==> src/rtl/uart_rx.sv <==
// 8N1 UART receiver: 2-flop synchronizer, mid-bit sampling, one-cycle data_valid / frame_err strobes.
// Latency ~9.5 bit times from start edge to strobe; no backpressure (byte is overwritten by the next one).
// Build option: define UART_RX_FRAMING_ERR_EN to discard bytes with a bad stop bit and pulse frame_err.
module uart_rx #(
    parameter int bd_divider = 2500
) (
    input  logic       clk,
    input  logic       rst,
    input  logic       rx,
    output logic [7:0] data_out,
    output logic       data_valid,
    output logic       frame_err
);

    localparam logic [15:0] BIT_LAST  = 16'(bd_divider - 1);
    localparam logic [15:0] HALF_LAST = 16'(bd_divider / 2 - 1);

    typedef enum logic [2:0] {
        IDLE    = 3'd0,
        START   = 3'd1,
        DATA    = 3'd2,
        STOP    = 3'd3,
        RECOVER = 3'd4
    } state_t;

    state_t      state_q, state_d;
    logic        rx_meta_q, rx_meta_d;
    logic        rx_s_q, rx_s_d;
    logic [15:0] cnt_q, cnt_d;
    logic [2:0]  idx_q, idx_d;
    logic [7:0]  shift_q, shift_d;
    logic [7:0]  data_out_q, data_out_d;
    logic        data_valid_q, data_valid_d;
    logic        frame_err_q, frame_err_d;

    always_comb begin
        rx_meta_d    = rx;
        rx_s_d       = rx_meta_q;
        state_d      = state_q;
        cnt_d        = cnt_q;
        idx_d        = idx_q;
        shift_d      = shift_q;
        data_out_d   = data_out_q;
        data_valid_d = 1'b0;
        frame_err_d  = 1'b0;

        case (state_q)
            IDLE: begin
                cnt_d = 16'd0;
                idx_d = 3'd0;
                if (!rx_s_q) begin
                    state_d = START;
                end
            end
            START: begin
                // Re-check the line half a bit in so short low glitches are dropped.
                if (cnt_q == HALF_LAST) begin
                    cnt_d   = 16'd0;
                    state_d = rx_s_q ? IDLE : DATA;
                end else begin
                    cnt_d = cnt_q + 16'd1;
                end
            end
            DATA: begin
                if (cnt_q == BIT_LAST) begin
                    cnt_d          = 16'd0;
                    shift_d[idx_q] = rx_s_q;
                    if (idx_q == 3'd7) begin
                        idx_d   = 3'd0;
                        state_d = STOP;
                    end else begin
                        idx_d = idx_q + 3'd1;
                    end
                end else begin
                    cnt_d = cnt_q + 16'd1;
                end
            end
            STOP: begin
                if (cnt_q == BIT_LAST) begin
                    cnt_d = 16'd0;
                    if (rx_s_q) begin
                        data_out_d   = shift_q;
                        data_valid_d = 1'b1;
                        state_d      = IDLE;
                    end else begin
`ifdef UART_RX_FRAMING_ERR_EN
                        frame_err_d  = 1'b1;
`else
                        data_out_d   = shift_q;
                        data_valid_d = 1'b1;
`endif
                        state_d      = RECOVER;
                    end
                end else begin
                    cnt_d = cnt_q + 16'd1;
                end
            end
            RECOVER: begin
                // A held-low line (break) must go high before a new start is accepted.
                cnt_d = 16'd0;
                idx_d = 3'd0;
                if (rx_s_q) begin
                    state_d = IDLE;
                end
            end
            default: begin
                state_d = IDLE;
                cnt_d   = 16'd0;
                idx_d   = 3'd0;
            end
        endcase
    end

    always_ff @(posedge clk) begin
        if (rst) begin
            state_q      <= IDLE;
            rx_meta_q    <= 1'b1;
            rx_s_q       <= 1'b1;
            cnt_q        <= 16'd0;
            idx_q        <= 3'd0;
            shift_q      <= 8'h00;
            data_out_q   <= 8'h00;
            data_valid_q <= 1'b0;
            frame_err_q  <= 1'b0;
        end else begin
            state_q      <= state_d;
            rx_meta_q    <= rx_meta_d;
            rx_s_q       <= rx_s_d;
            cnt_q        <= cnt_d;
            idx_q        <= idx_d;
            shift_q      <= shift_d;
            data_out_q   <= data_out_d;
            data_valid_q <= data_valid_d;
            frame_err_q  <= frame_err_d;
        end
    end

    assign data_out   = data_out_q;
    assign data_valid = data_valid_q;
    assign frame_err  = frame_err_q;

endmodule

==> config.mk <==
export PLATFORM = ihp-sg13g2
export DESIGN_NAME = uart_rx
export DESIGN_NICKNAME = d
export VERILOG_FILES = /design/src/rtl/uart_rx.sv
export SDC_FILE = /design/constraint.sdc
export NUM_CORES = 1
export LEC_CHECK = 0
export BUFFER_PORTS_ARGS = -buffer_cell sg13g2_buf_2
export CORE_MARGIN = 20
export CORE_UTILIZATION = 54
export DETAILED_ROUTE_END_ITERATION = 16
export PLACE_DENSITY = 0.82
export SLEW_MARGIN = 20
export SYNTH_ARGS = -nofsm -noshare
export SYNTH_HDL_FRONTEND = slang
export SYNTH_SLANG_ARGS = --single-unit
==> constraint.sdc <==
create_clock -name clk -period 1.2 [get_ports clk]
set_input_delay 0.06 -clock clk [delete_from_list [all_inputs] [get_ports clk]]
set_output_delay 0.06 -clock clk [all_outputs]
set_load 0.005 [all_outputs]
; ---- Word-level counts from Yosys, hierarchy flattened
; Cells that the tools add are included.
; W data, S select, Z words.
[word_totals]
reg_bits = 41
latch_bits = 0
ramBits = 0
rom_bits = 0
in_bits = 3
word_cells = 55
mem_count = 0
[classes]
n_addsub = 2
n_mul = 0
div = 0
order_cmp = 2
n_eq_ne = 13
shift = 0
mux = 19
bitwise = 2
n_reduce_logical = 9
[op_table]
columns = operator, count
row1 = $mux W16, 2
row2 = $pmux W16 S2, 1
row3 = $mux W3, 9
row4 = $add A16 B1 Y16 const B, 1
row5 = $eq A16 B11 Y1 const B, 1
row6 = $eq A16 B12 Y1 const B, 1
row7 = $pmux W3 S5, 1
row8 = $ne A2 B2 Y1 const B, 6
row9 = $bwmux W8, 1
row10 = $eq A3 B2 Y1 const B, 2
row11 = $eq A3 B3 Y1 const B, 2
row12 = $pmux W3 S2, 1
row13 = $reduce_and A2 Y1, 3
row14 = $reduce_and A6 Y1, 1
row15 = $reduce_or A2 Y1, 3
row16 = $lt A3 B4 Y1 const B, 1
row17 = $add A3 B1 Y3 const B, 1
row18 = $demux W1 S3, 1
row19 = $eq A3 B1 Y1 const B, 1
row20 = $ge A3 B1 Y1 const B, 1
row21 = $logic_not A3 Y1, 1
row22 = $mux W1, 2
row23 = $mux W2, 1
row24 = $not A1 Y1, 2
row25 = $logic_and A1 B1 Y1, 1

; ---- Logic depth before layout (Yosys ltp)
; Gate-level depths: netlist of the first run.
[depth]
ltp_word = 5
depth_mapped = 7
depth_no_buf = 5

; ---- Worst setup path after synthesis of the first run
; Ideal clock, no wire load.
[synth_timing]
path_type = flip-flop to flip-flop
start = register cnt_q[6]
end = register data_out_q[0], in the netlist data_out[0]
setup_ps = 127
arrival_time_ps = 1063
slack_ps = 10
stages_incl_launch_ff = 8
n_path_buf = 2
period_less_slack_ps = 1190
path_cell_list = dfrbpq_1 -> nand3_1 -> nor4_2 -> and4_1 -> buf_8 -> buf_16 -> nand2_2 -> a21oi_2
[synth_between]
elab_chain_len = 2
[synth_rtl]
columns = element, line
row1 = from (decl), 29  ; logic [15:0] cnt_q, cnt_d;
row2 = from (signal assigned), 129  ; cnt_q <= cnt_d;
row3 = $eq A16 B12 Y1, 79  ; if (cnt_q == BIT_LAST) begin
row4 = $reduce_and A2 Y1 (no line), n/a
row5 = to (signal assigned), 132  ; data_out_q <= data_out_d;
row6 = to (decl), 32  ; logic [7:0] data_out_q, data_out_d;
; No other way between the ends.
; A chain may end at the register's enable or synchronous reset.

; ---- Worst setup path after layout of the first run
[layout_timing]
start = register cnt_q[7]
end = register idx_q[1]
[layout_between]
elab_chain_len = 3
[layout_rtl]
columns = element, line
row1 = $eq A16 B12 Y1, 65  ; if (cnt_q == BIT_LAST) begin
row2 = $ne A2 B2 Y1 (no line), n/a
row3 = $reduce_and A2 Y1 (no line), n/a
row4 = to (signal assigned), 130  ; idx_q <= idx_d;
row5 = to (decl), 30  ; logic [2:0] idx_q, idx_d;
; No other way between the ends.

==> results of run 1 <==
## synth_stat cells (5+ instances only)
library cell,n,share of area (%)
sg13g2_a21oi_1,8,1.9
sg13g2_xor2_1,7,2.6
sg13g2_xnor2_1,7,2.6
sg13g2_nand2_1,10,1.9
sg13g2_nand4_1,10,2.8
sg13g2_mux2_1,9,4.2
sg13g2_nand3_1,6,1.4
sg13g2_nand2_2,8,2.2
sg13g2_nor2_1,23,4.3
sg13g2_inv_1,5,0.70
sg13g2_nor2b_1,12,2.8
sg13g2_nor4_1,5,1.4
sg13g2_dfrbpq_1,41,51
sg13g2_nor3_1,7,1.6
sg13g2_nand2b_1,14,3.2
sg13g2_a21oi_2,9,3.3
sg13g2_buf_1,7,1.3
## power by group through the flow
stage | registers, mW | logic (mW) | clock network, mW
5_1_grt | 1.85 | 0.110 | 0.678
2_1_floorplan | 1.88 | 0.0653 | 0
3_5_place_dp | 1.88 | 0.0886 | 0
3_3_place_gp | 1.88 | 0.0859 | 0
6_report | 1.86 | 0.0985 | 0.608
4_1_cts | 1.85 | 0.0922 | 0.628
## sequential cells by signal, summed over array words and instances, names as in the netlist
register,flops
shift_q,8
idx_q,3
data_valid,1
data_out,8
cnt_q,16
rx_s_q,1
state_q,3
rx_meta_q,1
## how the worst max path moves through the flow
stage,start,end,slack (ns),depth (start not counted)
after CTS,cnt_q[7],shift_q[3],-0.005,7
after floorplan,cnt_q[6],data_out[0],0.01,7
final,cnt_q[7],idx_q[1],-0.01,7
after global routing,cnt_q[8],idx_q[1],-0.08,7
after detailed placement,cnt_q[8],shift_q[3],-0.05,7
after global placement,cnt_q[8],shift_q[7],-0.07,7
## worst reg2reg max path: cells and delay by family, from the launching register on
kind                   cells  stage delay (ns)
and+or+nand+nor            3             0.32
AOI/OAI and AO/OA          2             0.31
buffers and inverters      2             0.25
DFF                        1             0.19
## placed cells by master (no fill, tap or decap), types with 2 or more instances in the layout
cell type,count
sg13g2_tiehi,41
sg13g2_dfrbpq_1,40
sg13g2_buf_1,36
sg13g2_nor2_1,22
sg13g2_buf_2,17
sg13g2_nand2b_1,14
sg13g2_inv_1,12
sg13g2_a21oi_2,11
sg13g2_nand2_1,10
sg13g2_nor2b_1,10
sg13g2_nand4_1,10
sg13g2_mux2_1,9
sg13g2_buf_4,9
sg13g2_nand2_2,8
sg13g2_xor2_1,7
sg13g2_xnor2_1,7
sg13g2_nand3_1,6
sg13g2_a21oi_1,6
sg13g2_nor3_1,6
sg13g2_nor4_2,5
sg13g2_buf_8,4
sg13g2_nor4_1,3
sg13g2_o21ai_1,3
sg13g2_or2_1,2
sg13g2_or3_1,2
sg13g2_and4_2,2
sg13g2_nor3_2,2
sg13g2_and2_1,2
sg13g2_nor2b_2,2
## layer usage
| layer | track usage (%) | up-vias | wire length [um] |
|---|---|---|---|
| Metal5 | 0 | - | 0 |
| Metal2 | 14.4 | 723 | 3340 |
| Metal1 | - | 928 | - |
| Metal3 | 8.41 | 28 | 2500 |
| Metal4 | 0 | 0 | 123 |
## cells by family (layout without fill, tap and decap cells)
family	after synthesis	in the layout	share of synthesized area (%)
flops	41	41	51.3
xor+xnor	14	14	5.19
mux	9	9	4.17
simple gates	110	110	26.8
compound gates	23	23	6.95
buf+inv	17	79	5.19
other cells	2	42	0.371
## repair_timing
| item | 4_1_cts | 5_1_grt |
|---|---|---|
| resized for setup | 4 | 12 |
| hold buffers | 1 | 0 |
| setup buffers | 2 | 6 |
| endpoints found under the setup margin | 10 | 33 |
| pin swaps | 2 | 15 |
| endpoints found under the hold margin | 1 | 0 |
## cell type report
class / count / area (um^2) / area share, %
Clock inverter: 7 / 38.1 / 0.797
Clock buffer: 9 / 131 / 2.73
Sequential cell: 41 / 2010 / 42.0
Multi-Input combinational cell: 156 / 1750 / 36.5
Tie cell: 42 / 305 / 6.37
Inverter: 5 / 27.2 / 0.569
Timing Repair Buffer: 58 / 526 / 11.0
## metrics by stage
step	hold slack, ns	utilization, %
final	0.0899	70.9
after detailed placement	0.226	66.2
after global routing	0.0633	70.9
after CTS	0.0761	69.3
after global placement	0.224	66.2
after floorplan	0.165	-
==> metrics list, run 1 <==
- Among all flip-flop cells after synthesis, the most frequent one is sg13g2_dfrbpq_1.
- Maximum clock insertion buffer count: 2
* Port Buf Inserts: 11
- In this design, the stage delay of the slowest critical-path cell is 0.19 ns.
* Post-DR vias/cell: 5.28
* Design Area, Final: 4780 um^2
* Number of levels the H-tree was split into: 3
- The count of cells in the finished layout, fillers not included, comes to 318.
- Element type at the critical path end: flip-flop
* Required time of the critical path: 1.28 ns
- Data arrives at the worst endpoint at 1.30 ns.
- Max Freq: 824 MHz
- Worst Slack Setup Final: -0.0135 ns
- Layout cell share with drive strength beyond 1: 20.4%
- In this run the worst path has a maximum fanout of 5.
* Slew at the pin with the worst max-slew slack: 0.246 ns
- The floorplan has 21 rows.
- Clock latency on the worst-skew pair: 0.23 ns
- Wires add up to 5970 um.
* Core Footprint: 6740 um^2
- Seq/Total Area, Yosys: 51.3%
- Count of synthesis-stage warnings from yosys: 1
* Synth unique cells: 33
- Comb power frac: 3.8%
* Initial Util: 58.1%
- Final HPWL from detailed placement: 4470 um
- The via count of the first global-routing pass came to 1,701.
* Syn Inst Count: 216
* Critical path buffer and inverter count: 2
- IR analysis of the VDD net gives a maximum drop of 0.00360 V.
- The tool flagged a number of max-cap violations equal to 0.
* Total count of hold-check failures in the final report: 0
* Crit path max-delay family: simple AND/OR/NAND/NOR gates
- In this run the horizontal extent of the chip is 125 um.
- Sw Pwr: 389 uW
- FF+latch count, synth: 41
- The net count of the finished layout is 316.
* WL/cell: 18.8 um
- 13 I/O pins were placed.
- Unrepaired setup endpoints after global routing: yes
- Clock tree from TritonCTS: built
- The worst hold path begins at rst.
- Summing all placed instances gives a cell area of 4460 um^2.
- The flow inserted 0 tap cells.
- Result of the run: finished with violations
* Cell count after placement: 293
- After layout, the worst path uses 101% of the clock period.
- The clock arrives with 0.00524 ns of skew.
- The signal on the critical path passes through nand3_1 -> nor4_2 -> buf_2 -> buf_1 -> a21o_2 -> nand2_1 -> a221oi_1.
- Measured against its own limit, the worst slew margin works out to 90.2%.
* Worst slack after detailed placement: -0.0535 ns
* Reg-to-reg critical path startpoint: cnt_q[7]
* Type of origin of the critical path: flip-flop
- Final total negative setup slack: -0.0219 ns
- The max-fanout violation count is 0.
- Once detail routing completed, the nets flagged for antenna violations numbered 0.
- The die covers 15,700 um^2.
- Cell leakage power: 146 nW
* Post-synthesis average cell area: 18.1 um^2
* Post-synthesis cell area: 3920 um^2
* Cell-internal power: 2.17 mW
- Setup violations remaining at the end of the flow were counted as 2.
- For this run, the detailed router's first-pass iteration total came to 4.
- Routed vias: 1,679
- Sum of internal, switching and leakage power: 2.56 mW
* Critical Path Slowest Stage Cell: sg13g2_dfrbpq_1
- WS Path Type: reg -> reg
* Clock transition at path regs: 0.05 ns
* Switching fraction of total power: 15.2%
- For this block, the initial DRC count from the detailed router was 44.
- Power spread over the standard cell area amounts to 536 nW/um^2.
- Count of pins over their slew limit: 0
* Cell chosen for the clock root: sg13g2_buf_4
- The endpoint identified for the worst register-to-register timing path is idx_q[1].
- Hold worst-path end: state_q[0]
* Initial antenna violation count: 0
- The die is 125 um tall.
- The first global-routing pass estimated 9660 um of wire.
- Area growth from synthesis to layout: 22.2%
- The final reports fail on setup timing.
* Tightest Hold Check Type: in -> reg
- Total congestion overflow: 0
- The routed design could run at a clock period as short as 1.21 ns.
- Antenna Diode Count: 0
- Buffers inserted during clock tree synthesis total 9.
- Cells on worst reg2reg path: 7
* Number of cells on the worst hold path: 3
- Setup slack on the worst flop-to-flop path: -0.01 ns
- Clock tree synthesis found a total of 41 sinks.
- Portion of total power attributed to the clock network: 23.7%
* Flop pwr share: 72.4%
- After detailed routing, the number of remaining DRC violations is 0.
- Largest net degree at the start of global routing: 9
- Fill cell count: 322
- In the global route stage, overall resource usage came out at 5.52%.
- Routability-driven placement finished with a final weighted congestion of 0.479.
Power figures use the tool's default switching activity.
==> run 2, diff against run 1 <==
Settings changed: CORE_MARGIN 20 to default, CORE_UTILIZATION 54 to 64, PLACE_DENSITY 0.82 to 0.91.
Clock period 1.2 ns to 1.4 ns, I/O delays scaled along.
==> run 2 against run 1 <==
The flow now finishes without violations. Critical endpoint is now data_out[3]. Power decreased by 15%. Worst setup slack improved by 0.14 ns. First-iteration DRC count increased by 52%. Critical path type unchanged.
==> metrics list, run 2 (same netlist as run 1, synthesis figures left out) <==
- The flow ran to the end, and the final reports show no timing, DRC or antenna violations.
* Wire length of the first global-routing pass: 8990 um
- Setup violations remaining at the end of the flow were counted as 0.
- Maximum clock insertion buffer count: 2
- The congestion estimate from routability-driven global placement came to 0.463.
- During placement, the flow inserted port buffers numbering 11.
* Type of origin of the critical path: flip-flop
* Clock tree from TritonCTS: built
- In this run the worst path has a maximum fanout of 8.
- In this run the worst hold path is classified as reg -> reg.
- Die Wd: 113 um
* Cell leakage power: 107 nW
* Final HPWL from detailed placement: 3950 um
- Startpoint of the lowest-slack hold path: rx_meta_q
- Y dimension of the die: 113 um
- Biggest register: cnt_q
- Headroom to the max-slew limit came out at 88.7%.
* Design Area, Final: 4440 um^2
* Core Footprint: 5880 um^2
* Slew at the pin with the worst max-slew slack: 0.283 ns
- Number of max-fanout violations in the final report: 0
* Ratio of final minimum period to clock period: 90.7%
- Timing would allow up to 787 MHz.
* Antenna Violating Nets Remaining: 0
* Skew final: 0.00478 ns
- Total placed instance area: 4230 um^2
- Unrepaired setup endpoints after global routing: no
- Counting every sink on the clock net gives 41.
- The number of antenna violations at the first check in global routing came to 0.
- IR analysis of the VDD net gives a maximum drop of 0.00240 V.
* Clock latency on the worst-skew pair: 0.22 ns
* # nets final: 286
- The floorplan step defined a die boundary enclosing 12,800 um^2.
- Worst setup path start: cnt_q[13]
- Largest net degree at the start of global routing: 9
* First-pass iteration count of the detailed router: 4
- WL/cell: 18.2 um
- For this design the ratio of total power to cell area is 492 nW/um^2.
- Number of buffers created by CTS: 9
- # IOs: 13
- Total count of hold-check failures in the final report: 0
- The routed design has 5250 um of wire.
* Area occupied by registers: 2010 um^2
* Flip-flop count of the largest register, all copies and words added: 16
* Tot GR Track Use: 6.46%
- After layout, the minimum clock period comes to 1.27 ns.
- Cell chosen for the clock root: sg13g2_buf_4
* Total congestion overflow: 0
- The detailed router placed 1,502 vias in this run.
- Data arrival at the endpoint of the critical path: 1.37 ns
- In the detailed route, the total length drawn on Metal4 is 163 um.
- From synthesis to final layout, the design area changed by 13.4%.
* Fill cell count: 268
- The startpoint identified for the worst register-to-register timing path is cnt_q[13].
- WS Path Type: reg -> reg
* Top routing layer used: Metal4
- Detailed-route DRC error count: 0
- Count of routing violations after the opening detailed-route iteration: 67
- Clock-pin slew was measured on the worst setup and hold paths at 0.04 ns.
* Element type at the critical path end: flip-flop
* Final total negative setup slack: 0 ns
* Initial Util: 66.6%
- The number of antenna diodes in the final layout is 0.
* Post-DR vias/cell: 5.22
* Metal3 wire length: 2320 um
- STA puts the critical path data required time at 1.50 ns.
- Number of levels the H-tree was split into: 3
- The tool flagged a number of max-cap violations equal to 0.
- Most used cells in the layout excluding fill and tap cells: 41 x sg13g2_dfrbpq_1, 41 x sg13g2_tiehi, 23 x sg13g2_nor2_1
- For this floorplan the total number of well-tap instances is 0.
- The via count of the first global-routing pass was 1,566.
- Multi-input logic area: 1690 um^2
* Number of placement rows: 20
* Setup slack on the worst flop-to-flop path: 0.13 ns
- For this block, wires on Metal2 add up to 2770 um.
- Layout cell share with drive strength beyond 1: 14.9%
- Count of pins over their slew limit: 0
## run 2: worst paths after layout
path / to / depth (start not counted)
max reg2reg: data_out[3] / 6
min: rx_s_q / 1
min reg2reg: rx_s_q / 1
max: data_out[3] / 6
## run 2: repair_timing
item,CTS,global route
gates resized for setup,0,1
setup buffers,0,1
endpoints found under the setup margin,0,14
endpoints found under the hold margin,2,0
hold buffers,2,0
## run 2: layer usage
metal,track usage (%),up-vias
Metal5,0,-
Metal4,0,0
Metal3,10.5,26
Metal2,15.9,610
Metal1,-,866
## run 2: where the power goes
group	switching [mW]	internal [mW]	total, mW
clock	0.270	0.251	0.521
sequential	0.00486	1.59	1.59
combinational	0.0525	0.0219	0.0744
## run 2: final cells by class
type                       count  area share (%)
inverter                       5           0.613
clock buffer                   9            2.94
sequential                    41            45.2
clock inverter                 7           0.858
multi-input combinational    156            38.0
timing repair buffer          28            5.47
tie                           42            6.86
## run 2: critical path: stages, from the launching register on
cell and delay [ns]:
sg13g2_dfrbpq_1 0.20, sg13g2_nor4_1 0.17, sg13g2_and2_1 0.19, sg13g2_and4_1 0.21
sg13g2_buf_1 0.19, sg13g2_nand2b_1 0.13, sg13g2_a21oi_2 0.06
## run 2: metrics by stage
stage / power (mW) / hold slack, ns / cells / worst slack [ns] / util (%)
after floorplan: 1.67 / 0.175 / 256 / 0.210 / -
final: 2.19 / 0.288 / 288 / 0.130 / 75.6
after CTS: 2.20 / 0.291 / 287 / 0.0673 / 75.4
after global routing: 2.26 / 0.302 / 288 / 0.0214 / 75.6
after global placement: 1.68 / 0.232 / 269 / 0.124 / 72.0
after detailed placement: 1.68 / 0.237 / 269 / 0.0777 / 72.0
==> run 3, diff against run 2 <==
Settings changed: CORE_ASPECT_RATIO from default to 0.8, CORE_MARGIN from default to 20.
==> run 3 against run 2 <==
Maximum frequency down 2.7%. Design area down 0.29%. Sequential power about the same. Wire length increased by 4.0%. Worst setup slack got worse by 0.035 ns. Combinational power decreased by 0.7%. Clock skew increased by 0.0010 ns. Flip-flop and latch count did not move. Sequential share of layout area up 0.13 points.
==> metrics list, run 3 (same netlist as run 1, synthesis figures left out) <==
- Post-DR vias/cell: 5.48
* Slew at the pin with the worst max-slew slack: 0.305 ns
- Number of buffers created by CTS: 9
- In this design, the stage delay of the slowest critical-path cell is 0.24 ns.
- The detail route stage leaves a number of antenna-violating nets equal to 0.
* Initial Util: 70.1%
- Headroom to the max-slew limit came out at 87.8%.
* Final min period: 1.31 ns
- Multi-input logic area: 1690 um^2
- Setup violations remaining at the end of the flow were counted as 0.
- The path class of the tightest hold or removal check is in -> reg.
- The run finished with clean final reports.
- Cells along the critical path: nand3_1 -> nor4_2 -> buf_2 -> nand4_1 -> mux2_1 -> nor2b_1
- After routing, the total negative slack on setup checks comes to 0 ns.
- Data arrival at the endpoint of the critical path: 1.39 ns
* Largest net degree at the start of global routing: 9
- The register with the most flip-flops in the layout has 16 of them.
- Y dimension of the die: 110 um
- Element type at the critical path end: flip-flop
- Clock latency on the worst-skew pair: 0.22 ns
- Max-capacitance violation count: 0
* Clock transition at path regs: 0.05 ns
* Crit path max-delay family: simple AND/OR/NAND/NOR gates
- Sum of internal, switching and leakage power: 2.18 mW
- Worst setup path start: cnt_q[6]
* Unrepaired setup endpoints after global routing: no
- Reg-to-reg critical path startpoint: cnt_q[6]
* Count of routing violations after the opening detailed-route iteration: 73
- Layout cell share with drive strength beyond 1: 15.7%
- The initialized floorplan defines 17 standard-cell rows.
- The worst setup path is launched from a flip-flop.
* Skew final: 0.00582 ns
- Total congestion overflow: 0
- The startpoint identified for the worst hold timing path is rst.
* Wire length of the first global-routing pass: 9010 um
- Biggest register: cnt_q
- The final layout contains routed wiring with a total length of 5460 um.
- Routability congestion estimate: 0.469
- Fill cell count: 217
- WS Path Type: reg -> reg
- Total count of hold-check failures in the final report: 0
- Count of pins over their slew limit: 0
- The flow inserted 0 tap cells.
* Maximum clock insertion buffer count: 2
- Measured along the x axis, the die boundary spans 127 um.
- CP Max Fanout: 8
* Critical path buffer and inverter count: 1
- Of the available clock period, the critical path in the final layout requires 93.2%.
- Required time of the critical path: 1.49 ns
* Clk sinks: 41
- Max Freq: 766 MHz
* Core Footprint: 5580 um^2
* Utilization after layout: 79.3%
- Clock tree from TritonCTS: built
* Area growth from synthesis to layout: 13.1%
- Registers take 2010 um^2.
- Cell chosen for the clock root: sg13g2_buf_4
* Initial antenna violation count: 0
- The via count of the first global-routing pass came to 1,578.
* Maximum vdd ir drop: 0.00543 V
- Across every metal layer, demand over resource in global routing totals 5.74%.
- After detailed routing, the average wire length per cell comes to 19.0 um.
- The first TritonRoute pass finished after 4 iterations.
- Number of levels the H-tree was split into: 3
- The die covers 14,000 um^2.
* Antenna Diode Count: 0
- Port Buf Inserts: 11
* Critical Path Slowest Stage Cell: sg13g2_dfrbpq_1
- Routed vias: 1,573
- After detailed routing, the number of remaining DRC violations is 0.
- After legalization and detailed placement, the total HPWL measured 4100 um.
* Worst hold slack: 0.0349 ns
* PwrDens: 493 nW/um^2
- Most used cells in the layout excluding fill and tap cells: 41 x sg13g2_dfrbpq_1, 41 x sg13g2_tiehi, 23 x sg13g2_nor2_1
* Cell leakage power: 94.7 nW
- # nets final: 285
- The worst register-to-register path has a setup slack of 0.09 ns.
* Number of max-fanout violations in the final report: 0
- # IOs: 13
run 3: cell type report:
cell class / count / share of cell area, %
sequential: 41 / 45.4
multi-input combinational: 156 / 38.1
tie: 42 / 6.88
timing repair buffer: 27 / 5.20
clock buffer: 9 / 2.95
clock inverter: 7 / 0.860
inverter: 5 / 0.615
run 3: metal layers:
metal | track usage (%) | vias up | wire length (um) | share of wire (%)
Metal5 | 0 | - | 24 | 0.44
Metal4 | 0 | 2 | 215 | 3.9
Metal3 | 9.45 | 40 | 2440 | 45
Metal2 | 14.0 | 669 | 2790 | 51
Metal1 | - | 862 | - | -
run 3: path summary, 6_finish.rpt:
kind | endpoint | cells past startpoint
max | shift_q[7] | 6
min | state_q[1] | 2
max reg2reg | shift_q[7] | 6
min reg2reg | rx_s_q | 1
run 3: worst register-to-register path, stage delays in order (launching register included):
cell             delay, ns
sg13g2_dfrbpq_1       0.24
sg13g2_nand3_1        0.14
sg13g2_nor4_2         0.20
sg13g2_buf_2          0.19
sg13g2_nand4_1        0.15
sg13g2_mux2_1         0.16
sg13g2_nor2b_1        0.10
run 3: through the flow:
step | setup WS [ns] | instances | cell area [um^2]
after global placement | 0.107 | 269 | 4230
after global routing | 0.000669 | 287 | 4430
after CTS | 0.0150 | 285 | 4400
after floorplan | 0.210 | 256 | 4210
final | 0.0949 | 287 | 4430
after detailed placement | 0.0372 | 269 | 4230
run 3: power by group:
part           total (mW)  internal (mW)  switching, mW
combinational      0.0739         0.0207         0.0531
clock               0.518          0.251          0.266
sequential           1.59           1.59        0.00544
run 3: what timing repair did:
item                       CTS  global route
hold endpoints to repair     0             1
hold buffers                 0             1
setup endpoints to repair    0            10
gates resized for setup      0             2
setup buffers                0             1
